<file path="src/rtl/bcd_timer_core.sv">
// BCD up/down timer with run/pause/adjust control, MM:SS or HH:MM:SS.
// Optional lap capture register enabled by BCD_TIMER_LAP_EN.
module bcd_timer_core #(
    parameter int NUM_FIELDS = 2,
    parameter int TOP_MOD    = 60,
    parameter int SEL_W      = 3
) (
    input  logic                    clk_c,
    input  logic                    reset_c,
    input  logic                    tick_c,
    input  logic                    pause_c,
    input  logic                    ADJ,
    input  logic [SEL_W-1:0]        SEL,
    input  logic [3:0]              NUM,
    input  logic                    load_c,
    input  logic                    dir,
    output logic [8*NUM_FIELDS-1:0] digits_o,
    output logic                    running_o,
    output logic                    wrap_o,
    output logic                    done_o
`ifdef BCD_TIMER_LAP_EN
    ,
    input  logic                    lap_c,
    output logic [8*NUM_FIELDS-1:0] lap_o
`endif
);

    localparam int ND = 2 * NUM_FIELDS;
    localparam int W  = 4 * ND;
    localparam int TF = NUM_FIELDS - 1;
    localparam logic [3:0] TOP_T = 4'((TOP_MOD - 1) / 10);
    localparam logic [3:0] TOP_O = 4'((TOP_MOD - 1) % 10);

    typedef enum logic [1:0] {S_RUN, S_PAUSED, S_ADJUST} state_t;

    state_t state_q, state_d, saved_q, saved_d;
    logic [ND-1:0][3:0] dig_q, dig_d;
    logic [ND-1:0][3:0] inc_v, dec_v, ld_v;
    logic running_q, wrap_q, wrap_d, done_q, done_d;
    logic carry, borrow, roll;
    logic is_zero, is_one;
    logic [7:0] top_val;

    assign is_zero = (dig_q == '0);
    assign is_one  = (dig_q == W'(1));

    always_comb begin
        inc_v = dig_q;
        carry = 1'b1;
        for (int f = 0; f < NUM_FIELDS; f++) begin
            if (carry) begin
                if (f == TF) begin
                    if (dig_q[2*f+1] == TOP_T && dig_q[2*f] == TOP_O) begin
                        inc_v[2*f]   = 4'd0;
                        inc_v[2*f+1] = 4'd0;
                    end else if (dig_q[2*f] == 4'd9) begin
                        inc_v[2*f]   = 4'd0;
                        inc_v[2*f+1] = dig_q[2*f+1] + 4'd1;
                        carry        = 1'b0;
                    end else begin
                        inc_v[2*f] = dig_q[2*f] + 4'd1;
                        carry      = 1'b0;
                    end
                end else if (dig_q[2*f] != 4'd9) begin
                    inc_v[2*f] = dig_q[2*f] + 4'd1;
                    carry      = 1'b0;
                end else begin
                    inc_v[2*f] = 4'd0;
                    if (dig_q[2*f+1] == 4'd5) begin
                        inc_v[2*f+1] = 4'd0;
                    end else begin
                        inc_v[2*f+1] = dig_q[2*f+1] + 4'd1;
                        carry        = 1'b0;
                    end
                end
            end
        end
        roll = carry;
    end

    // Borrow out of the top field is unreachable: all-zero is held.
    always_comb begin
        dec_v  = dig_q;
        borrow = 1'b1;
        for (int f = 0; f < NUM_FIELDS; f++) begin
            if (borrow) begin
                if (dig_q[2*f] != 4'd0) begin
                    dec_v[2*f] = dig_q[2*f] - 4'd1;
                    borrow     = 1'b0;
                end else begin
                    dec_v[2*f] = 4'd9;
                    if (dig_q[2*f+1] != 4'd0) begin
                        dec_v[2*f+1] = dig_q[2*f+1] - 4'd1;
                        borrow       = 1'b0;
                    end else begin
                        dec_v[2*f+1] = (f == TF) ? 4'd9 : 4'd5;
                    end
                end
            end
        end
    end

    always_comb begin
        ld_v = dig_q;
        for (int f = 0; f < NUM_FIELDS; f++) begin
            if (int'(SEL) == 2*f) begin
                ld_v[2*f] = (NUM > 4'd9) ? 4'd9 : NUM;
            end
            if (int'(SEL) == 2*f+1) begin
                if (f == TF) ld_v[2*f+1] = NUM;
                else ld_v[2*f+1] = (NUM > 4'd5) ? 4'd5 : NUM;
            end
        end
        top_val = {4'd0, ld_v[2*TF+1]} * 8'd10 + {4'd0, ld_v[2*TF]};
        if (top_val >= 8'(TOP_MOD)) begin
            ld_v[2*TF+1] = TOP_T;
            ld_v[2*TF]   = TOP_O;
        end
    end

    always_comb begin
        state_d = state_q;
        saved_d = saved_q;
        dig_d   = dig_q;
        wrap_d  = 1'b0;
        done_d  = 1'b0;
        case (state_q)
            S_RUN: begin
                if (tick_c) begin
                    if (!dir) begin
                        dig_d  = inc_v;
                        wrap_d = roll;
                    end else if (is_zero) begin
                        state_d = S_PAUSED;
                    end else begin
                        dig_d = dec_v;
                        if (is_one) begin
                            done_d  = 1'b1;
                            state_d = S_PAUSED;
                        end
                    end
                end
                if (pause_c) state_d = S_PAUSED;
                if (ADJ) begin
                    saved_d = state_d;
                    state_d = S_ADJUST;
                end
            end
            S_PAUSED: begin
                if (ADJ) begin
                    saved_d = S_PAUSED;
                    state_d = S_ADJUST;
                end else if (pause_c) begin
                    state_d = S_RUN;
                end
            end
            S_ADJUST: begin
                if (load_c) dig_d = ld_v;
                if (!ADJ) state_d = saved_q;
            end
            default: state_d = S_RUN;
        endcase
    end

    always_ff @(posedge clk_c or negedge reset_c) begin
        if (!reset_c) begin
            state_q   <= S_RUN;
            saved_q   <= S_RUN;
            dig_q     <= '0;
            running_q <= 1'b1;
            wrap_q    <= 1'b0;
            done_q    <= 1'b0;
        end else begin
            state_q   <= state_d;
            saved_q   <= saved_d;
            dig_q     <= dig_d;
            running_q <= (state_d == S_RUN);
            wrap_q    <= wrap_d;
            done_q    <= done_d;
        end
    end

    assign digits_o  = dig_q;
    assign running_o = running_q;
    assign wrap_o    = wrap_q;
    assign done_o    = done_q;

`ifdef BCD_TIMER_LAP_EN
    logic [8*NUM_FIELDS-1:0] lap_q;

    always_ff @(posedge clk_c or negedge reset_c) begin
        if (!reset_c) begin
            lap_q <= '0;
        end else if (lap_c && state_q != S_ADJUST) begin
            lap_q <= dig_q;
        end
    end

    assign lap_o = lap_q;
`endif

endmodule

</file>
<file path="config.mk">
export PLATFORM = asap7
export DESIGN_NAME = bcd_timer_core
export DESIGN_NICKNAME = d
export VERILOG_FILES = /design/src/rtl/bcd_timer_core.sv
export SDC_FILE = /design/constraint.sdc
export NUM_CORES = 1
export LEC_CHECK = 0
export BUFFER_PORTS_ARGS = -buffer_cell BUFx3_ASAP7_75t_R
export CAP_MARGIN = 25
export CORE_MARGIN = 3
export CORE_UTILIZATION = 53
export CORNER = WC
export DETAILED_ROUTE_END_ITERATION = 7
export PLACE_DENSITY_LB_ADDON = 0.3
export SETUP_SLACK_MARGIN = 40.0
export SYNTH_ARGS = -nofsm -noshare
export SYNTH_HDL_FRONTEND = slang
export SYNTH_SLANG_ARGS = --single-unit
</file>
<file path="constraint.sdc">
# times in ps, capacitances in fF
create_clock -name clk_c -period 442 [get_ports clk_c]
set_input_delay 22.1 -clock clk_c [delete_from_list [all_inputs] [get_ports clk_c]]
set_output_delay 22.1 -clock clk_c [all_outputs]
set_load 3 [all_outputs]
</file>
== Yosys cells after proc, flatten, opt, wreduce, memory -nomap -nowiden ==
Index checks and enable logic that the tools add are counted.

* Word-level logic and storage cells: 114
* Bits in registers: 23
* Output and inout bits: 19
* Input bits: 14

* Equality and inequality tests: 23
* Order comparisons: 3
* $mul: 1
* Reduce and logical (&&, ||, !) cells: 16
* Muxes and demuxes: 53
* Add/subtract/negate cells: 9

{| class="wikitable"
|+ Operator list
! operator !! number
|-
| $mux 4 || 17
|-
| $mux 16 || 4
|-
| $mux 8 || 4
|-
| $pmux 16 s2 || 1
|-
| $mux 2 || 11
|-
| $ne 3x3->1 const B || 6
|-
| $add 4x1->4 const B || 4
|-
| $eq 16x1->1 const B || 1
|-
| $logic_not 16->1 || 1
|-
| $reduce_bool 4->1 || 4
|-
| $sub 4x1->4 const B || 4
|-
| $mux 1 || 14
|-
| $ne 2x2->1 const B || 6
|-
| $add 8x4->8 || 1
|-
| $eq 4x3->1 const B || 2
|-
| $ge 8x6->1 const B || 1
|-
| $ne 4x4->1 const B || 2
|-
| $reduce_and 8->1 || 1
|-
| $mul 4x3->7 const B || 1
|-
| $reduce_and 7->1 || 1
|-
| $eq 3x3->1 const B || 2
|-
| $pmux 2 s3 || 1
|-
| $reduce_and 6->1 || 1
|-
| $reduce_and 5->1 || 1
|-
| 12 further kinds || 14
|}

== Depth between registers and ports, before layout ==
* Depth after elaboration: 9
* Gate-level depth with buffers: 10

== Least setup slack after synthesis ==
No wires, ideal clock.

* Path type: reg2reg
* Start: register dig_q, in the netlist digits_o[4]
* End: register dig_q, in the netlist digits_o[15]
* Data arrival time: 447.2 ps
* Cell stages (with the launch flop): 9
* Buffers on the path: 2
* Setup slack: -45.2 ps
* Cell sequence: DFFASRHQNx1 > BUFx4f > OR4x1 > OR4x1 > AO221x1 > AO21x1 > BUFx6f > OR4x1 > OAI21x1

* Word-level cells in the longest chain between the ends: 5

{| class="wikitable"
|+ RTL lines
! what !! RTL line !! text
|-
| start: declaration || 37 || <nowiki>logic [ND-1:0][3:0] dig_q, dig_d;</nowiki>
|-
| start signal: assignment || 176 || <nowiki>dig_q <= dig_d;</nowiki>
|-
| $eq 4x3->1 or $reduce_bool 4->1 (tied branches) || 69, 92 ||
|-
| $mux 1, on equally long branches || 69, 92 ||
|-
| $mux 1, on equally long branches || 64, 87 ||
|-
| $ne 3x3->1 (no line) || n/a ||
|-
| $reduce_and 8->1 (no line) (*) || n/a ||
|}

Every way passes the cells marked *; elsewhere a longest branch is shown, timed or not.
A chain may end at the register's enable or synchronous reset.

== Worst setup path after layout ==
* Start: register dig_q, in the netlist digits_o[0]
* End: register dig_q, in the netlist digits_o[15]

* Word-level cells in the longest chain between the ends: 4

{| class="wikitable"
|+ RTL lines
! what !! RTL line
|-
| $ne 4x4->1 or $reduce_bool 4->1 (tied branches) || 64, 87
|-
| $mux 1, on equally long branches || 64, 87
|-
| $ne 3x3->1 (no line) || n/a
|-
| $reduce_and 8->1 (no line) (*) || n/a
|}

Marked as above.

==> parameters.txt <==
Parameter                              Value

Finish
  Final std cells w/o fill ... ~420
  # nets final ... 380
  Area growth from synthesis to layout ... 22.6%
  Area of the multi-input gates ... ~20 sq um
  Most used cells in the layout excluding fill and tap cells ... 46 x BUFx2_ASAP7_75t_R, 42 x BUFx3_ASAP7_75t_R, 31 x INVx1_ASAP7_75t_R
  Cell area after layout ... between 40 and 50 sq um
  Filler cells ... approximately 340
  Total area of sequential cells ... a little under 9 sq um
  Ratio of cells with drive above 1 in the final layout ... between 30% and 40%
  Commonest non-fill, non-tap cell in the layout ... BUFx2_ASAP7_75t_R
  Diode count ... 0

Routing
  Detail Route Antenna Nets ... 0
  Via density ... 6.82
  Vias ... approximately 2.9k
  M4 routed wirelength ... about 110 um
  Avg WL per Cell ... between 1.5 and 2 um
  Drt pass-1 iters ... 4
  M2 Wirelength ... between 200 and 300 um
  DRC violation count after routing ... 0
  M3 routed wirelength ... 379 um
  Number of design-rule violations left by the first detailed-router iteration ... 135
  Drt total wl ... 785 um

Synthesis
  Yosys warning count ... 1
  Dominant cells by area after synthesis ... DFFASRHQNx1_ASAP7_75t_R 26%, AO21x1_ASAP7_75t_R 6.3%, NAND2x1_ASAP7_75t_R 5.3%
  Mean area per synthesized cell ... approximately 0.12 sq um
  Cell taking the most area after synthesis ... DFFASRHQNx1_ASAP7_75t_R
  Area share of the largest cell type after synthesis ... 26.2%
  Synthesized area ... about 33 sq um
  Post-synthesis cell type count ... 35
  Number of register bits inferred by synthesis ... 23
  Ys flop type ... DFFASRHQNx1_ASAP7_75t_R
  Post-synthesis instance total ... 281
  Portion of the post-synthesis area used by sequential elements ... around a quarter
  Fraction of registers with async set/reset ... 100%

Global routing
  Global-route wire length before repair ... about 1.2 mm
  Maximum number of pins on one net before global-route repair ... 29
  Global-route congestion overflow total ... 0
  Via count of the first global-routing pass ... 2501
  Aggregate global-route resource usage ... 4.78%

Die
  Standard-cell row count ... 28
  I/O pin count ... 33
  Die W ... 13.9 um
  Initial Utilization ... 55.8%
  Area of the die ... roughly 190 sq um
  Placeable Area ... around 60 sq um
  Vertical die dimension ... 13.9 um

Placement
  Worst setup slack before clock tree synthesis ... -2.75 ps
  Count of placed standard cells including taps ... slightly below 400
  DP HPWL ... about 600 um
  DP Area ... around 38 sq um
  Count of input and output buffers ... 32
  Final weighted congestion of routability-driven global placement ... 0.576

Clocking
  TritonCTS sink count ... 23
  Maximum level of the CTS H-tree ... 1
  CTS Root Buffer Type ... BUFx2_ASAP7_75t_R
  Insertion delay of the later-clocked pin in the worst-skew pair ... ~75 ps
  Clock transition at the registers of the reported paths ... 68 ps
  CTS Buf Count ... 3
  Number of buffers between clock root and the deepest sink ... 2
  CTS tree ... done

STA
  Unrepaired setup endpoints after global routing ... yes
  F_max ... about 2200 MHz
  Post-layout min period ... roughly 450 ps
  Count of endpoints failing setup in the final report ... 3
  Tightest Pin Transition ... 153 ps
  Hold violation total from the final report ... 0
  Worst-case clock skew ... roughly 10 ps
  Number of pins with negative max-slew slack in the final report ... 0
  Final period util ... 101%
  Final WS setup ... -3.69 ps
  Worst slack on hold paths ... ~1.1 ps
  Worst rel slew slack ... 52.3%

Run status
  Violations in the final reports ... setup timing
  Result of the run ... finished with violations

Power and ir drop
  Largest voltage drop on the vdd net ... ~0.0026 V
  Leakage power total ... ~420 nW
  Power density cells ... around 9500 nW/um^2

Setup path
  Maximum net fanout on the critical path ... 4
  Capturing element type of the critical path ... flop
  CP arrival ... just under 500 ps
  Sort of element at the start of the critical path ... flop
  Worst EP required ... 489 ps
  Crit path kind ... reg2reg
  Depth of the worst register-to-register path ... 6

Flow run
  Max-cap violations ... 0

Hold path
  Class of the most critical hold timing path ... in2async
[repair_timing]
item / in CTS / in global routing
pin swaps: 9 / 7
setup buffers: 9 / 4
resized for setup: 8 / 6
hold endpoints to repair: 29 / 0
endpoints found under the setup margin: 16 / 18
gates cloned: 0 / 0
hold buffers: 8 / 0
[per-layer routing]
layer | up-vias | global-route usage (%) | part of all wire, %
M1 | 1130 | - | -
M2 | 1515 | 10.9 | 36
M3 | 206 | 9.41 | 48
M4 | 21 | 1.85 | 14
M5 | 0 | 0.887 | 2.2
M6 | 0 | 0 | 0
M7 | - | 0 | 0
[synthesized netlist by cell type (all sizes together), types with 3 or more instances]
| cell type | instances |
|---|---|
| INV | 33 |
| BUF | 30 |
| AO21 | 24 |
| DFFASRHQN | 23 |
| NAND2 | 20 |
| OR3 | 19 |
| AND3 | 16 |
| AOI21 | 15 |
| NOR2 | 14 |
| AND4 | 11 |
| OA21 | 10 |
| OAI21 | 8 |
| OR4 | 8 |
| AO221 | 7 |
| OA211 | 7 |
| AND2 | 6 |
| OR2 | 6 |
| OA22 | 4 |
| AND5 | 3 |
| XNOR2 | 3 |
[worst max-delay path: stages (launching register included)]
cell and delay [ps]:
DFFASRHQNx1_ASAP7_75t_R 114, OR4x1_ASAP7_75t_R 64, OR4x1_ASAP7_75t_R 59, AO221x1_ASAP7_75t_R 54
AO21x2_ASAP7_75t_R 48, OR4x1_ASAP7_75t_R 64, OAI21x1_ASAP7_75t_R 14
[path summary, 6_finish.rpt]
check / from / slack, ps / end
max in group asynchronous: reset_c / 360 / running_o
min in group clk_c: NUM[2] / 3 / digits_o[10]
hold reg to reg: saved_q[1] / 83 / saved_q[1]
setup / recovery: digits_o[0] / -4 / digits_o[15]
setup reg to reg: digits_o[0] / -4 / digits_o[15]
hold / removal: reset_c / 1 / done_o
[power breakdown]
| part | leakage, nW | switching, mW | internal [mW] | total [mW] |
|---|---|---|---|---|
| clock | 4.24 | 0.0156 | 0.00649 | 0.0221 |
| combinational | 359 | 0.149 | 0.138 | 0.287 |
| sequential | 53.4 | 0.0113 | 0.0682 | 0.0796 |
| total | 417 | 0.176 | 0.212 | 0.389 |
[sequential cells by signal, indices dropped and copies added, names as in the netlist]
| register | flops |
|---|---|
| done_o | 1 |
| state_q | 2 |
| running_o | 1 |
| digits_o | 16 |
| saved_q | 2 |
| wrap_o | 1 |
[logic make-up after synthesis]
family,after synthesis,share of synthesized area [%]
compound gates,83,28.4
xor+xnor,5,2.41
buf+inv,63,13.2
flops,23,26.2
other cells,1,0.131
simple gates,106,29.6
[area by class of cell]
cell class / count / area share (%)
multi-input combinational: 194 / 50.1
sequential: 23 / 21.4
timing repair buffer: 88 / 17.7
tap: 56 / 4.00
inverter: 33 / 3.61
tie: 23 / 2.47
clock buffer: 3 / 0.536
clock inverter: 1 / 0.214
[through the flow]
stage | power, mW | TNS (ps) | utilization (%)
after global placement | 0.354 | 0 | 64.4
after CTS | 0.386 | -3.25 | 67.5
final | 0.389 | -10.2 | 68.4
after global routing | 0.406 | -45.4 | 68.4
after detailed placement | 0.356 | -2.75 | 64.4
after floorplan | 0.313 | -56.6 | -
Note: power is estimated with default switching activity, not from simulation.
